<file path="src/rtl/mem_lane_unit_pkg.sv">
// Shared definitions for the CPU load/store lane unit: access sizes, FSM encoding
// and the byte-lane helpers used at request accept.
package mem_lane_unit_pkg;

  typedef enum logic [1:0] {
    SZ_WORD = 2'd0,
    SZ_HALF = 2'd1,
    SZ_BYTE = 2'd2,
    SZ_BAD  = 2'd3
  } size_e;

  typedef enum logic [1:0] {
    ST_IDLE   = 2'd0,
    ST_ISSUE  = 2'd1,
    ST_WAIT_R = 2'd2,
    ST_RESP   = 2'd3
  } state_e;

  function automatic logic access_err(size_e sz, logic [1:0] lane);
    case (sz)
      SZ_WORD: return lane != 2'b00;
      SZ_HALF: return lane[0];
      SZ_BYTE: return 1'b0;
      default: return 1'b1;
    endcase
  endfunction

  function automatic logic [3:0] lane_be(size_e sz, logic [1:0] lane);
    case (sz)
      SZ_WORD: return 4'b1111;
      SZ_HALF: return 4'b0011 << lane;
      SZ_BYTE: return 4'b0001 << lane;
      default: return 4'b0000;
    endcase
  endfunction

  // Memory picks the lane from mem_be, so store data is copied onto every lane it may use.
  function automatic logic [31:0] lane_wdata(size_e sz, logic [31:0] d);
    case (sz)
      SZ_HALF: return {d[15:0], d[15:0]};
      SZ_BYTE: return {d[7:0], d[7:0], d[7:0], d[7:0]};
      default: return d;
    endcase
  endfunction

endpackage

</file>
<file path="src/rtl/mem_lane_unit_if.sv">
// CPU request, memory command/read-data and response signals of the lane unit.
interface mem_lane_unit_if #(
  parameter int ADDR_W = 32
);

  logic              req_valid;
  logic              req_ready;
  logic              req_we;
  logic [1:0]        req_size;
  logic              req_sext;
  logic [ADDR_W-1:0] req_addr;
  logic [31:0]       req_wdata;

  logic              mem_valid;
  logic              mem_we;
  logic [ADDR_W-1:0] mem_addr;
  logic [3:0]        mem_be;
  logic [31:0]       mem_wdata;
  logic              mem_ready;
  logic              mem_rvalid;
  logic [31:0]       mem_rdata;

  logic              rsp_valid;
  logic [31:0]       rsp_data;
  logic              rsp_err;

  modport slave (
    input  req_valid, req_we, req_size, req_sext, req_addr, req_wdata,
    input  mem_ready, mem_rvalid, mem_rdata,
    output req_ready, mem_valid, mem_we, mem_addr, mem_be, mem_wdata,
    output rsp_valid, rsp_data, rsp_err
  );

  modport master (
    output req_valid, req_we, req_size, req_sext, req_addr, req_wdata,
    output mem_ready, mem_rvalid, mem_rdata,
    input  req_ready, mem_valid, mem_we, mem_addr, mem_be, mem_wdata,
    input  rsp_valid, rsp_data, rsp_err
  );

endinterface

</file>
<file path="src/rtl/load_extract.sv">
// Picks the addressed byte/half out of a read word and zero- or sign-extends it to 32 bits.
// Purely combinational.
module load_extract
  import mem_lane_unit_pkg::*;
(
  input  logic [31:0] word_i,
  input  logic [1:0]  addr_i,
  input  size_e       size_i,
  input  logic        sext_i,
  output logic [31:0] data_o
);

  logic [31:0] shifted;

  always_comb begin
    shifted = word_i >> {addr_i, 3'b000};
    case (size_i)
      SZ_BYTE: data_o = {{24{sext_i & shifted[7]}}, shifted[7:0]};
      SZ_HALF: data_o = {{16{sext_i & shifted[15]}}, shifted[15:0]};
      default: data_o = word_i;
    endcase
  end

endmodule

</file>
<file path="src/rtl/mem_lane_unit.sv">
// Single-outstanding load/store unit: checks alignment, drives byte-lane memory commands
// and returns an extended load result with a one-cycle completion pulse.
module mem_lane_unit
  import mem_lane_unit_pkg::*;
#(
  parameter int ADDR_W = 32
) (
  input logic           clk,
  input logic           rst_n,
  mem_lane_unit_if.slave bus
);

  state_e            state_q, state_d;
  logic              we_q, we_d;
  logic              sext_q, sext_d;
  size_e             size_q, size_d;
  logic [1:0]        lane_q, lane_d;
  logic              mem_we_q, mem_we_d;
  logic [ADDR_W-1:0] mem_addr_q, mem_addr_d;
  logic [3:0]        mem_be_q, mem_be_d;
  logic [31:0]       mem_wdata_q, mem_wdata_d;
  logic [31:0]       rsp_data_q, rsp_data_d;
  logic              rsp_err_q, rsp_err_d;

  size_e             req_size;
  logic [31:0]       load_data;

  assign req_size = size_e'(bus.req_size);

  load_extract u_extract (
    .word_i (bus.mem_rdata),
    .addr_i (lane_q),
    .size_i (size_q),
    .sext_i (sext_q),
    .data_o (load_data)
  );

  always_comb begin
    state_d     = state_q;
    we_d        = we_q;
    sext_d      = sext_q;
    size_d      = size_q;
    lane_d      = lane_q;
    mem_we_d    = mem_we_q;
    mem_addr_d  = mem_addr_q;
    mem_be_d    = mem_be_q;
    mem_wdata_d = mem_wdata_q;
    rsp_data_d  = rsp_data_q;
    rsp_err_d   = rsp_err_q;

    case (state_q)
      ST_IDLE: begin
        if (bus.req_valid) begin
          we_d       = bus.req_we;
          sext_d     = bus.req_sext;
          size_d     = req_size;
          lane_d     = bus.req_addr[1:0];
          rsp_data_d = '0;
          rsp_err_d  = access_err(req_size, bus.req_addr[1:0]);
          if (access_err(req_size, bus.req_addr[1:0])) begin
            state_d = ST_RESP;
          end else begin
            state_d     = ST_ISSUE;
            mem_we_d    = bus.req_we;
            mem_addr_d  = {bus.req_addr[ADDR_W-1:2], 2'b00};
            mem_be_d    = lane_be(req_size, bus.req_addr[1:0]);
            mem_wdata_d = lane_wdata(req_size, bus.req_wdata);
          end
        end
      end
      // Read data seen while the command is still being issued is stale, so it is dropped.
      ST_ISSUE: begin
        if (bus.mem_ready) begin
          state_d = we_q ? ST_RESP : ST_WAIT_R;
        end
      end
      ST_WAIT_R: begin
        if (bus.mem_rvalid) begin
          rsp_data_d = load_data;
          state_d    = ST_RESP;
        end
      end
      default: begin
        state_d = ST_IDLE;
      end
    endcase
  end

  always_ff @(posedge clk or negedge rst_n) begin
    if (!rst_n) begin
      state_q     <= ST_IDLE;
      we_q        <= 1'b0;
      sext_q      <= 1'b0;
      size_q      <= SZ_WORD;
      lane_q      <= 2'b00;
      mem_we_q    <= 1'b0;
      mem_addr_q  <= '0;
      mem_be_q    <= 4'b0000;
      mem_wdata_q <= '0;
      rsp_data_q  <= '0;
      rsp_err_q   <= 1'b0;
    end else begin
      state_q     <= state_d;
      we_q        <= we_d;
      sext_q      <= sext_d;
      size_q      <= size_d;
      lane_q      <= lane_d;
      mem_we_q    <= mem_we_d;
      mem_addr_q  <= mem_addr_d;
      mem_be_q    <= mem_be_d;
      mem_wdata_q <= mem_wdata_d;
      rsp_data_q  <= rsp_data_d;
      rsp_err_q   <= rsp_err_d;
    end
  end

  assign bus.req_ready = (state_q == ST_IDLE);
  assign bus.mem_valid = (state_q == ST_ISSUE);
  assign bus.mem_we    = mem_we_q;
  assign bus.mem_addr  = mem_addr_q;
  assign bus.mem_be    = mem_be_q;
  assign bus.mem_wdata = mem_wdata_q;
  assign bus.rsp_valid = (state_q == ST_RESP);
  assign bus.rsp_data  = rsp_data_q;
  assign bus.rsp_err   = rsp_err_q;

endmodule

</file>
<file path="src/flat_wrapper.sv">
// flat-port wrapper written by rule: the top's interface ports become plain ports
module mem_lane_unit_flat import mem_lane_unit_pkg::*;
#(
  parameter int ADDR_W = 32
)
  (clk, rst_n, bus_req_valid, bus_req_we, bus_req_size, bus_req_sext, bus_req_addr, bus_req_wdata, bus_mem_ready, bus_mem_rvalid, bus_mem_rdata, bus_req_ready, bus_mem_valid, bus_mem_we, bus_mem_addr, bus_mem_be, bus_mem_wdata, bus_rsp_valid, bus_rsp_data, bus_rsp_err);
  mem_lane_unit_if #(.ADDR_W(ADDR_W)) bus_i ();
  input logic clk;
  input logic rst_n;
  input wire logic [$bits(bus_i.req_valid)-1:0] bus_req_valid;
  input wire logic [$bits(bus_i.req_we)-1:0] bus_req_we;
  input wire logic [$bits(bus_i.req_size)-1:0] bus_req_size;
  input wire logic [$bits(bus_i.req_sext)-1:0] bus_req_sext;
  input wire logic [$bits(bus_i.req_addr)-1:0] bus_req_addr;
  input wire logic [$bits(bus_i.req_wdata)-1:0] bus_req_wdata;
  input wire logic [$bits(bus_i.mem_ready)-1:0] bus_mem_ready;
  input wire logic [$bits(bus_i.mem_rvalid)-1:0] bus_mem_rvalid;
  input wire logic [$bits(bus_i.mem_rdata)-1:0] bus_mem_rdata;
  output wire logic [$bits(bus_i.req_ready)-1:0] bus_req_ready;
  output wire logic [$bits(bus_i.mem_valid)-1:0] bus_mem_valid;
  output wire logic [$bits(bus_i.mem_we)-1:0] bus_mem_we;
  output wire logic [$bits(bus_i.mem_addr)-1:0] bus_mem_addr;
  output wire logic [$bits(bus_i.mem_be)-1:0] bus_mem_be;
  output wire logic [$bits(bus_i.mem_wdata)-1:0] bus_mem_wdata;
  output wire logic [$bits(bus_i.rsp_valid)-1:0] bus_rsp_valid;
  output wire logic [$bits(bus_i.rsp_data)-1:0] bus_rsp_data;
  output wire logic [$bits(bus_i.rsp_err)-1:0] bus_rsp_err;
  assign bus_i.req_valid = bus_req_valid;
  assign bus_i.req_we = bus_req_we;
  assign bus_i.req_size = bus_req_size;
  assign bus_i.req_sext = bus_req_sext;
  assign bus_i.req_addr = bus_req_addr;
  assign bus_i.req_wdata = bus_req_wdata;
  assign bus_i.mem_ready = bus_mem_ready;
  assign bus_i.mem_rvalid = bus_mem_rvalid;
  assign bus_i.mem_rdata = bus_mem_rdata;
  assign bus_req_ready = bus_i.req_ready;
  assign bus_mem_valid = bus_i.mem_valid;
  assign bus_mem_we = bus_i.mem_we;
  assign bus_mem_addr = bus_i.mem_addr;
  assign bus_mem_be = bus_i.mem_be;
  assign bus_mem_wdata = bus_i.mem_wdata;
  assign bus_rsp_valid = bus_i.rsp_valid;
  assign bus_rsp_data = bus_i.rsp_data;
  assign bus_rsp_err = bus_i.rsp_err;
  mem_lane_unit #(.ADDR_W(ADDR_W)) u_core (.clk(clk), .rst_n(rst_n), .bus(bus_i));
endmodule
</file>
<file path="config.mk">
export PLATFORM = asap7
export DESIGN_NAME = mem_lane_unit_flat
export DESIGN_NICKNAME = d
export VERILOG_FILES = /design/src/rtl/mem_lane_unit_pkg.sv /design/src/rtl/mem_lane_unit_if.sv /design/src/rtl/load_extract.sv /design/src/rtl/mem_lane_unit.sv /design/src/flat_wrapper.sv
export SDC_FILE = /design/constraint.sdc
export NUM_CORES = 1
export LEC_CHECK = 0
export CAP_MARGIN = 20
export CORE_ASPECT_RATIO = 0.5
export CORE_UTILIZATION = 44
export CORNER = TC
export DETAILED_ROUTE_END_ITERATION = 6
export DONT_BUFFER_PORTS = 1
export PLACE_DENSITY = 0.72
export SLEW_MARGIN = 20
export SYNTH_ARGS = -nofsm -noshare
export SYNTH_HDL_FRONTEND = slang
export SYNTH_SLANG_ARGS = --single-unit
</file>
<file path="constraint.sdc">
# times in ps, capacitances in fF
create_clock -name clk -period 320 [get_ports clk]
set_input_delay 48 -clock clk [delete_from_list [all_inputs] [get_ports clk]]
set_output_delay 48 -clock clk [all_outputs]
set_load 0.5 [all_outputs]
</file>
==> results of run 1 <==
==> where the power goes <==
group / switching (mW) / leakage, nW / internal, mW
registers: 0.111 / 19.1 / 0.637
clock network: 0.135 / 2.38 / 0.0961
logic: 0.411 / 49.7 / 0.511
==> routing by layer <==
| metal | GRT usage (%) | vias to the layer above | wire length, um |
|---|---|---|---|
| M7 | 0 | - | 0 |
| M6 | 0 | 0 | 0 |
| M5 | 3.783 | 0 | 136 |
| M4 | 4.352 | 149 | 308 |
| M3 | 19.56 | 568 | 1034 |
| M2 | 20.64 | 3683 | 727 |
| M1 | - | 2519 | - |
==> layout make-up <==
| cell class | instances | share of cell area [%] |
|---|---|---|
| sequential | 108 | 38.41 |
| tie | 110 | 4.514 |
| clock inverter | 4 | 0.3146 |
| inverter | 119 | 4.951 |
| clock buffer | 12 | 1.436 |
| multi-input combinational | 383 | 36.30 |
| timing repair buffer | 168 | 12.11 |
| tap | 72 | 1.970 |
==> cell usage in the layout, fill, tap and decap left out, types with 2 or more instances in the layout <==
cell / n
NAND2x1_ASAP7_75t_R: 73
OAI21x1_ASAP7_75t_R: 3
OA211x2_ASAP7_75t_R: 19
BUFx2_ASAP7_75t_R: 153
TIELOx1_ASAP7_75t_R: 2
AO221x1_ASAP7_75t_R: 21
OA21x2_ASAP7_75t_R: 67
TIEHIx1_ASAP7_75t_R: 108
OR2x2_ASAP7_75t_R: 8
AND3x1_ASAP7_75t_R: 12
AO22x1_ASAP7_75t_R: 3
INVx1_ASAP7_75t_R: 116
NAND3x1_ASAP7_75t_R: 2
BUFx3_ASAP7_75t_R: 10
AND2x2_ASAP7_75t_R: 47
BUFx4_ASAP7_75t_R: 9
AO21x1_ASAP7_75t_R: 82
AOI211x1_ASAP7_75t_R: 10
INVx4_ASAP7_75t_R: 4
AND4x1_ASAP7_75t_R: 2
BUFx10_ASAP7_75t_R: 5
NOR2x1_ASAP7_75t_R: 16
AO221x2_ASAP7_75t_R: 9
DFFASRHQNx1_ASAP7_75t_R: 108
INVx2_ASAP7_75t_R: 2
BUFx6f_ASAP7_75t_R: 2
==> critical path, stage by stage (launching register included) <==
cell and delay [ps]:
DFFASRHQNx1_ASAP7_75t_R 76, BUFx6f_ASAP7_75t_R 37, NAND2x1_ASAP7_75t_R 19, OA211x2_ASAP7_75t_R 31
OA31x2_ASAP7_75t_R 28, AOI211x1_ASAP7_75t_R 17, BUFx3_ASAP7_75t_R 31, AO221x1_ASAP7_75t_R 37
BUFx2_ASAP7_75t_R 20
==> sequential cells by signal, summed over array words and instances (netlist names), 2 cells and up <==
name                  flops
u_core.state_q            2
u_core.bus.rsp_data      32
u_core.size_q             2
u_core.lane_q             2
u_core.bus.mem_addr      30
u_core.bus.mem_wdata     32
u_core.bus.mem_be         4
==> final timing paths <==
path,endpoint,slack (ps)
setup / recovery,u_core.bus.rsp_data[31],16
hold reg to reg,u_core.bus.mem_wdata[15],57
setup reg to reg,u_core.bus.rsp_data[31],16
max in group asynchronous,u_core.bus.rsp_data[13],236
min in group asynchronous,u_core.bus.mem_wdata[29],3
hold / removal,u_core.bus.mem_be[3],2
==> cells by family (layout without fill, tap and decap cells) <==
group           count (synthesis)  in the layout  share of synthesized area (%)
compound gates                218            218                          26.87
flops                         108            108                          46.18
xor+xnor                        2              2                         0.3618
other cells                     2            110                        0.09867
simple gates                  163            163                          16.40
buf+inv                       163            303                          10.10
==> what timing repair did <==
| item | 4_1_cts | 5_1_grt |
|---|---|---|
| setup buffers | 0 | 1 |
| hold endpoints to repair | 206 | 17 |
| setup endpoints to repair | 0 | 8 |
| hold buffers | 137 | 17 |
==> run metrics, run 1 <==
Layout Cell Area excl Fill 106.6 um2; First DRT Iteration DRCs 187; Post-DRT Antenna Nets 0; first element of the critical path u_core.lane_q[0]; Layout Nets 1004; RSZ-0062 raised after global routing no; via count 6919; wire length of the first global-routing pass 3319 um; clk slew on worst S/H paths 35 ps; Max Transition Viols Final 0; part of the Yosys area used for sequential elements 46.18%; Total Power Consumption 1.901 mW; sequential cell area 40.94 um2; cell at the root of the clock tree BUFx4_ASAP7_75t_R; area of combinational cells with multiple inputs 38.70 um2; placement-stage cell area 93.31 um2; maximum number of pins on one net before global-route repair 109; die boundary width 22.07 um; path type of the worst setup path register to register; clock tree from TritonCTS done; synthesized flop and latch total 108; number of CTS-inserted buffers 9; num ports 210; core area 194.7 um2; list of most frequent post-synthesis cells INVx1_ASAP7_75t_R, DFFASRHQNx1_ASAP7_75t_R, AO21x1_ASAP7_75t_R, NAND2x1_ASAP7_75t_R, OA21x2_ASAP7_75t_R; transition time at the pin with the least slew margin 237.7 ps; total wire length after detailed routing 2205 um; number of distinct library cells after synthesis 33; period utilisation layout 95.10%; Clock Path Buffers 2; count of buffers from port buffering 0; Setup TNS Final 0 ps; DRC viols 0; most common cell in the synthesized netlist INVx1_ASAP7_75t_R; ranking of synthesized cells by area DFFASRHQNx1_ASAP7_75t_R, AO21x1_ASAP7_75t_R, OA21x2_ASAP7_75t_R; Max transition margin 25.71%; die area 265.7 um2; outcome finished clean; antenna diode count 0; cell type with the largest total area after synthesis DFFASRHQNx1_ASAP7_75t_R; mean number of vias per cell 7.089; final count of hold timing violations 0; final instance count without filler cells 976; total global-route track usage 9.830%; HP Start bus_req_addr[0]; CP Data Arrival Time 370 ps; hold path depth 3; overall overflow remaining after global route 0; Layout Skew 5.572 ps; type of destination of the critical path register; Max H-tree Level 3; Cells after Synth 656; average wire per cell in the routed design 2.259 um; data required time of the critical path 386 ps; min setup slack post-route 15.69 ps; FMAX 3.286 GHz; initial core utilization 45.53%; number of placement rows 36; element type at the critical path start register; average footprint of a synthesized cell 0.1352 um2; worst-skew pair later-pin latency 68 ps; clock tree sinks 108; number of placed instances with taps included 805; Min-Delay Path Class input port to register; area added between synthesis and finish 20.23%; setup-violating endpoint count in the final report 0; half-perimeter wire length after detailed placement 1501 um; fraction of registers with async set/reset 100.0%; cell area after synthesis 88.66 um2; P per Cell Area 17840 mW/mm2; height of the die 12.04 um; IR Drop Worst-Case VDD 0.005506 V; Final min period 304.3 ps; worst setup timing slack at the placement stage 28.02 ps; proportion of layout cells with a drive suffix above 1 37.94%; max capacitance violation total 0; vias in the first global route 6352; final core occ 54.74%; area share of the leading cell type in the synthesized netlist 46.18%; number of detailed-routing iterations run before antenna repair 4; Final Hold Slack 2.106 ps; last weighted congestion value of the routability-driven placer 0.5687; Primary FF master, synth DFFASRHQNx1_ASAP7_75t_R; Yosys warning count 1; Leakage 71.19 nW; Worst Path Max Fanout 33; number of filler cells placed in the layout 1002; worst reg-to-reg path cell count 8; startpoint of the worst-slack reg-to-reg timing path u_core.lane_q[0]
No activity file was read; power rests on OpenSTA's default activity.
==> run 2, diff against run 1 <==
--- a/config.mk
+++ b/config.mk
@@ -7,11 +7,11 @@
 export LEC_CHECK = 0
 export CAP_MARGIN = 20
 export CORE_ASPECT_RATIO = 0.5
-export CORE_UTILIZATION = 44
+export CORE_UTILIZATION = 55
 export CORNER = TC
 export DETAILED_ROUTE_END_ITERATION = 6
 export DONT_BUFFER_PORTS = 1
-export PLACE_DENSITY = 0.72
+export PLACE_DENSITY = 0.84
 export SLEW_MARGIN = 20
 export SYNTH_ARGS = -nofsm -noshare
 export SYNTH_HDL_FRONTEND = slang
==> run metrics, run 2 (synthesized netlist as in run 1, its figures left out) <==
cell at the root of the clock tree BUFx4_ASAP7_75t_R; number of placement rows 32 (-11%); share of power burned in the clock network 11.7% (-0.5 points); clock tree from TritonCTS done; type of destination of the critical path register; Max Transition Viols Final 0 (unchanged); FMAX 3.223 GHz (-1.9%); antenna diode count 0 (unchanged); commonest non-fill, non-tap cell in the layout BUFx2_ASAP7_75t_R; number of filler cells placed in the layout 833 (-17%); transition time at the pin with the least slew margin 167.7 ps (-70.06 ps); CP Data Arrival Time 363 ps (-8 ps); min setup slack post-route 9.757 ps (-5.931 ps); Min-Delay Path Class input port to register; final count of hold timing violations 0 (unchanged); Layout Skew 5.320 ps (-0.2521 ps); outcome finished clean; internal power of the cells 1.220 mW (-1.9%); Worst Path Max Fanout 31 (-6.1%); M2 Routed Length 638 um (-12%); Clock Path Buffers 2 (unchanged); number of CTS-inserted buffers 9 (unchanged); placement-stage cell area 93.37 um2 (about the same); P per Cell Area 17710 mW/mm2 (-0.72%); period utilisation layout 96.95% (+1.9 points); Post-DRT Antenna Nets 0 (unchanged); Max H-tree Level 3 (unchanged); clk slew on worst S/H paths 31 ps (-4 ps); data required time of the critical path 372 ps (-14 ps); core area 154.9 um2 (-20%); average wire per cell in the routed design 2.240 um (-0.83%); proportion of layout cells with a drive suffix above 1 37.74% (-0.21 points); M4 WL post-DR 348 um (+13%); Leakage 70.66 nW (-0.75%); die boundary width 19.96 um (-9.6%); element type at the critical path start register; net switching power figure 656.3 uW (-0.17%); Setup TNS Final 0 ps (unchanged); IR Drop Worst-Case VDD 0.004143 V (-25%); path type of the worst setup path register to register; die area 219.1 um2 (-18%); height of the die 10.98 um (-8.8%); DRC viols 0 (unchanged); First DRT Iteration DRCs 241 (+29%); Layout Cell Area excl Fill 106.0 um2 (-0.57%); switching power as a share of total power 34.97% (+0.39 points); max capacitance violation total 0 (unchanged); worst setup timing slack at the placement stage 34.76 ps (+6.745 ps); number of detailed-routing iterations run before antenna repair 4 (unchanged); overall overflow remaining after global route 0 (unchanged); total wire length after detailed routing 2162 um (-2.0%); wire length of the first global-routing pass 3312 um (-0.21%); Layout Nets 1001 (-0.30%); mean number of vias per cell 7.277 (+2.6%); WL M3 1033 um (about the same); commonest non-fill, non-tap cells in the layout BUFx2_ASAP7_75t_R, INVx1_ASAP7_75t_R, DFFASRHQNx1_ASAP7_75t_R, TIEHIx1_ASAP7_75t_R, AO21x1_ASAP7_75t_R; proportion of power drawn by combinational gates 48.3% (-0.2 points); worst-skew pair later-pin latency 68 ps (about the same); total global-route track usage 11.76% (+1.9 points); last weighted congestion value of the routability-driven placer 0.5927 (+4.2%); vias in the first global route 6485 (+2.1%); Final min period 310.2 ps (+5.931 ps); via count 7022 (+1.5%); count of buffers from port buffering 0 (unchanged); num ports 210 (unchanged); part of the power in registers 40.1% (+0.8 points); Max transition margin 47.61% (+22 points); RSZ-0062 raised after global routing no; initial core utilization 57.24% (+12 points); clock tree sinks 108 (unchanged); half-perimeter wire length after detailed placement 1464 um (-2.5%); maximum number of pins on one net before global-route repair 109 (unchanged); area added between synthesis and finish 19.54%; setup-violating endpoint count in the final report 0 (unchanged)
## run 2: final cells by class
cell class	count	area [um2]	share of cell area, %
clock buffers	11	1.327	1.252
repair buffers	165	12.67	11.95
flip-flops and latches	108	40.94	38.63
inverters	119	5.278	4.980
clock inverters	5	0.3937	0.3714
multi-input cells	383	38.70	36.51
tie cells	110	4.811	4.540
well taps	64	1.866	1.761
## run 2: layer usage
layer | up-vias | GRT usage, % | part of all wire [%]
M7 | - | 0 | 0
M6 | 0 | 0 | 0.093
M5 | 4 | 4.435 | 6.5
M4 | 156 | 5.534 | 16
M3 | 699 | 24.06 | 48
M2 | 3650 | 23.82 | 30
M1 | 2513 | - | -
## run 2: per-stage QoR
stage	utilization, %	total power, mW	std cells	hold WS, ps
2_1_floorplan	-	1.471	764	26.84
3_3_place_gp	60.28	1.527	801	29.17
3_5_place_dp	60.28	1.541	801	28.49
4_1_cts	67.57	1.867	947	0.001402
5_1_grt	68.42	1.945	965	0.8692
6_report	68.42	1.877	965	4.627
## run 2: what timing repair did
action                                 4_1_cts  5_1_grt
endpoints found under the hold margin      208       18
hold buffers                               130       18
setup buffers                                0        0
## run 2: power groups by stage
stage               registers, mW  logic (mW)  clock network (mW)
global route                0.762       0.953               0.230
detailed placement          0.762       0.779                   0
global placement            0.760       0.767                   0
floorplan                   0.740       0.731                   0
finish                      0.752       0.906               0.219
CTS                         0.750       0.898               0.219
## run 2: worst max-delay path: stages, from the launching register on
cell and delay, ps:
DFFASRHQNx1_ASAP7_75t_R 82, NAND3x1_ASAP7_75t_R 18, OR2x2_ASAP7_75t_R 25, AO21x2_ASAP7_75t_R 51, BUFx6f_ASAP7_75t_R 42, NAND2x1_ASAP7_75t_R 20, OA21x2_ASAP7_75t_R 23, BUFx2_ASAP7_75t_R 17
## run 2: final timing paths
check | start | end | slack, ps | cells after the start
max | u_core.state_q[1] | u_core.bus.mem_addr[5] | 10 | 7
min | bus_req_addr[0] | u_core.bus.mem_be[1] | 5 | 3
max reg2reg | u_core.state_q[1] | u_core.bus.mem_addr[5] | 10 | 7
min reg2reg | u_core.bus.mem_wdata[15] | u_core.bus.mem_wdata[15] | 57 | 1
max in group asynchronous | rst_n | u_core.bus.rsp_data[31] | 258 | 2
min in group asynchronous | rst_n | u_core.bus.mem_addr[9] | 7 | 2
==> run 3, diff against run 2 <==
--- a/config.mk
+++ b/config.mk
@@ -6,8 +6,10 @@
 export NUM_CORES = 1
 export LEC_CHECK = 0
 export CAP_MARGIN = 20
+export CELL_PAD_IN_SITES_DETAIL_PLACEMENT = 2
+export CELL_PAD_IN_SITES_GLOBAL_PLACEMENT = 2
 export CORE_ASPECT_RATIO = 0.5
-export CORE_UTILIZATION = 55
+export CORE_UTILIZATION = 35
 export CORNER = TC
 export DETAILED_ROUTE_END_ITERATION = 6
 export DONT_BUFFER_PORTS = 1
==> run metrics, run 3 (synthesized netlist as in run 1, its figures left out) <==
Max Transition Viols Final 0 (unchanged); vias in the first global route 6447 (-0.59%); part of the power in registers 40.6% (+0.5 points); die area 324.8 um2 (+48%); initial core utilization 35.65% (-22 points); Buf/Inv on CP 2 (unchanged); slowest cell on the critical path DFFASRHQNx1_ASAP7_75t_R; DRC viols 0 (unchanged); total wire length after detailed routing 2430 um (+12%); Max H-tree Level 3 (unchanged); internal power of the cells 1.215 mW (-0.42%); half-perimeter wire length after detailed placement 1718 um (+17%); critical path's top delay family compound AO/OA/AOI/OAI gates; period utilisation layout 91.89% (-5.1 points); setup-violating endpoint count in the final report 0 (unchanged); Post-DRT Antenna Nets 0 (unchanged); worst reg-to-reg path cell count 7 (unchanged); Worst R2R Setup Slack 26 ps (+16 ps); count of buffers from port buffering 0 (unchanged); commonest non-fill, non-tap cells in the layout INVx1_ASAP7_75t_R, DFFASRHQNx1_ASAP7_75t_R, TIEHIx1_ASAP7_75t_R, AO21x1_ASAP7_75t_R, NAND2x1_ASAP7_75t_R; type of destination of the critical path register; proportion of power drawn by combinational gates 43.6% (-4.7 points); startpoint of the worst-slack reg-to-reg timing path u_core.lane_q[0]; CP Data Arrival Time 346 ps (-17 ps); switching power as a share of total power 34.69% (-0.28 points); delay of the slowest cell on the worst path 84 ps (+2 ps); outcome finished clean; Total Power Consumption 1.861 mW (-0.85%); area added between synthesis and finish 14.36%; number of detailed-routing iterations run before antenna repair 4 (unchanged); number of CTS-inserted buffers 9 (unchanged); mean number of vias per cell 7.364 (+1.2%); antenna diode count 0 (unchanged); Clock Path Buffers 2 (unchanged); clock tree sinks 108 (unchanged); IR Drop Worst-Case VDD 0.005721 V (+38%); path type of the worst setup path register to register; clock tree from TritonCTS done; proportion of layout cells with a drive suffix above 1 31.59% (-6.2 points); Worst Path Max Fanout 16 (-48%); critical path, cell by cell BUFx3 > NAND2x1 > OA211x2 > OA31x2 > AOI211x1 > BUFx3 > AO221x2; FMAX 3.401 GHz (+5.5%); reg2reg end u_core.bus.rsp_data[27]; num ports 210 (unchanged); transition time at the pin with the least slew margin 210.2 ps (+42.51 ps); last weighted congestion value of the routability-driven placer 0.5485 (-7.5%); most common cell type on the critical path BUFx3_ASAP7_75t_R; wire length of the first global-routing pass 3610 um (+9.0%); Final min period 294.0 ps (-16.21 ps); first element of the critical path u_core.lane_q[0]; cell at the root of the clock tree BUFx8_ASAP7_75t_R; total number of cells along the worst setup path 7 (unchanged); Setup TNS Final 0 ps (unchanged); final count of hold timing violations 0 (unchanged); overall overflow remaining after global route 0 (unchanged); height of the die 13.25 um (+21%); Max transition margin 34.33% (-13 points); Layout Skew 4.244 ps (-1.077 ps); Min-Delay Path Class input port to register; maximum number of pins on one net before global-route repair 109 (unchanged); average wire per cell in the routed design 2.694 um (+20%); via count 6642 (-5.4%); Layout Nets 920 (-8.1%); max capacitance violation total 0 (unchanged); share of power burned in the clock network 15.8% (+4.1 points); core area 248.7 um2 (+61%); CP endpoint u_core.bus.rsp_data[27]; P per Cell Area 18350 mW/mm2 (+3.6%); RSZ-0062 raised after global routing no; element type at the critical path start register; total global-route track usage 9.044% (-2.7 points); worst-skew pair later-pin latency 59 ps (-9 ps); First DRT Iteration DRCs 198 (-18%); clk slew on worst S/H paths 21 ps (-10 ps); die boundary width 24.51 um (+23%); net switching power figure 645.5 uW (-1.6%); data required time of the critical path 372 ps (about the same); Leakage 65.55 nW (-7.2%); number of placement rows 41 (+28%); commonest non-fill, non-tap cell in the layout INVx1_ASAP7_75t_R
run 3: cell count changes in the layout (fill, tap and decap cells not counted):
cell,before,now
BUFx8_ASAP7_75t_R,1,11
BUFx10_ASAP7_75t_R,2,3
BUFx6f_ASAP7_75t_R,5,3
INVx5_ASAP7_75t_R,0,1
INVx3_ASAP7_75t_R,3,1
BUFx2_ASAP7_75t_R,147,68
BUFx4_ASAP7_75t_R,9,0
INVx6_ASAP7_75t_R,0,1
INVx4_ASAP7_75t_R,3,1
run 3: cell type report:
class | count | area, um2
clock buffer | 13 | 2.362
sequential | 108 | 40.94
clock inverter | 3 | 0.2916
timing repair buffer | 84 | 6.619
fill | 1527 | 147.3
tap | 82 | 2.391
inverter | 119 | 5.278
multi-input combinational | 383 | 38.70
tie | 110 | 4.811
run 3: power groups by stage:
stage | Clock, mW | Sequential [mW] | Combinational, mW
2_1_floorplan | 0 | 0.740 | 0.731
3_3_place_gp | 0 | 0.762 | 0.779
3_5_place_dp | 0 | 0.766 | 0.794
4_1_cts | 0.300 | 0.756 | 0.820
5_1_grt | 0.314 | 0.768 | 0.862
6_report | 0.294 | 0.756 | 0.811
run 3: metrics by stage:
step	std cells	setup slack [ps]	utilization [%]	hold WS, ps	instance area, um2
CTS	901	30.63	40.74	4.419	101.3
floorplan	764	45.61	-	26.84	93.38
global route	902	14.25	40.77	2.194	101.4
global placement	817	38.36	37.64	29.47	93.60
finish	902	25.97	40.77	7.227	101.4
detailed placement	817	34.99	37.64	29.26	93.60
run 3: worst reg2reg max path: stages (launching register included):
cell	delay [ps]
DFFASRHQNx1_ASAP7_75t_R	84
BUFx3_ASAP7_75t_R	35
NAND2x1_ASAP7_75t_R	13
OA211x2_ASAP7_75t_R	31
OA31x2_ASAP7_75t_R	28
AOI211x1_ASAP7_75t_R	17
BUFx3_ASAP7_75t_R	32
AO221x2_ASAP7_75t_R	47
run 3: repair_timing:
action                                 4_1_cts  5_1_grt
endpoints found under the hold margin      177        1
hold buffers                                68        1
setup buffers                                0        0
run 3: layer usage:
metal | vias to the layer above | routed length (um) | global-route usage (%) | share of wire (%)
M2 | 3697 | 843 | 18.14 | 35
M6 | 0 | 10 | 0 | 0.41
M5 | 2 | 185 | 4.091 | 7.6
M3 | 425 | 1167 | 18.00 | 48
M7 | - | 0 | 0 | 0
M1 | 2351 | - | - | -
M4 | 167 | 223 | 4.405 | 9.2
run 3: how the worst min path moves through the flow:
stage                                   end  depth (start not counted)  slack, ps             from
global placement     u_core.bus.mem_addr[4]                          0         29            rst_n
finish                     u_core.lane_q[0]                          2          7  bus_req_addr[0]
global route               u_core.lane_q[0]                          2          2  bus_req_addr[0]
CTS                  u_core.bus.mem_addr[9]                          1          4            rst_n
floorplan           u_core.bus.mem_addr[10]                          0         27            rst_n
detailed placement   u_core.bus.mem_addr[9]                          0         29            rst_n
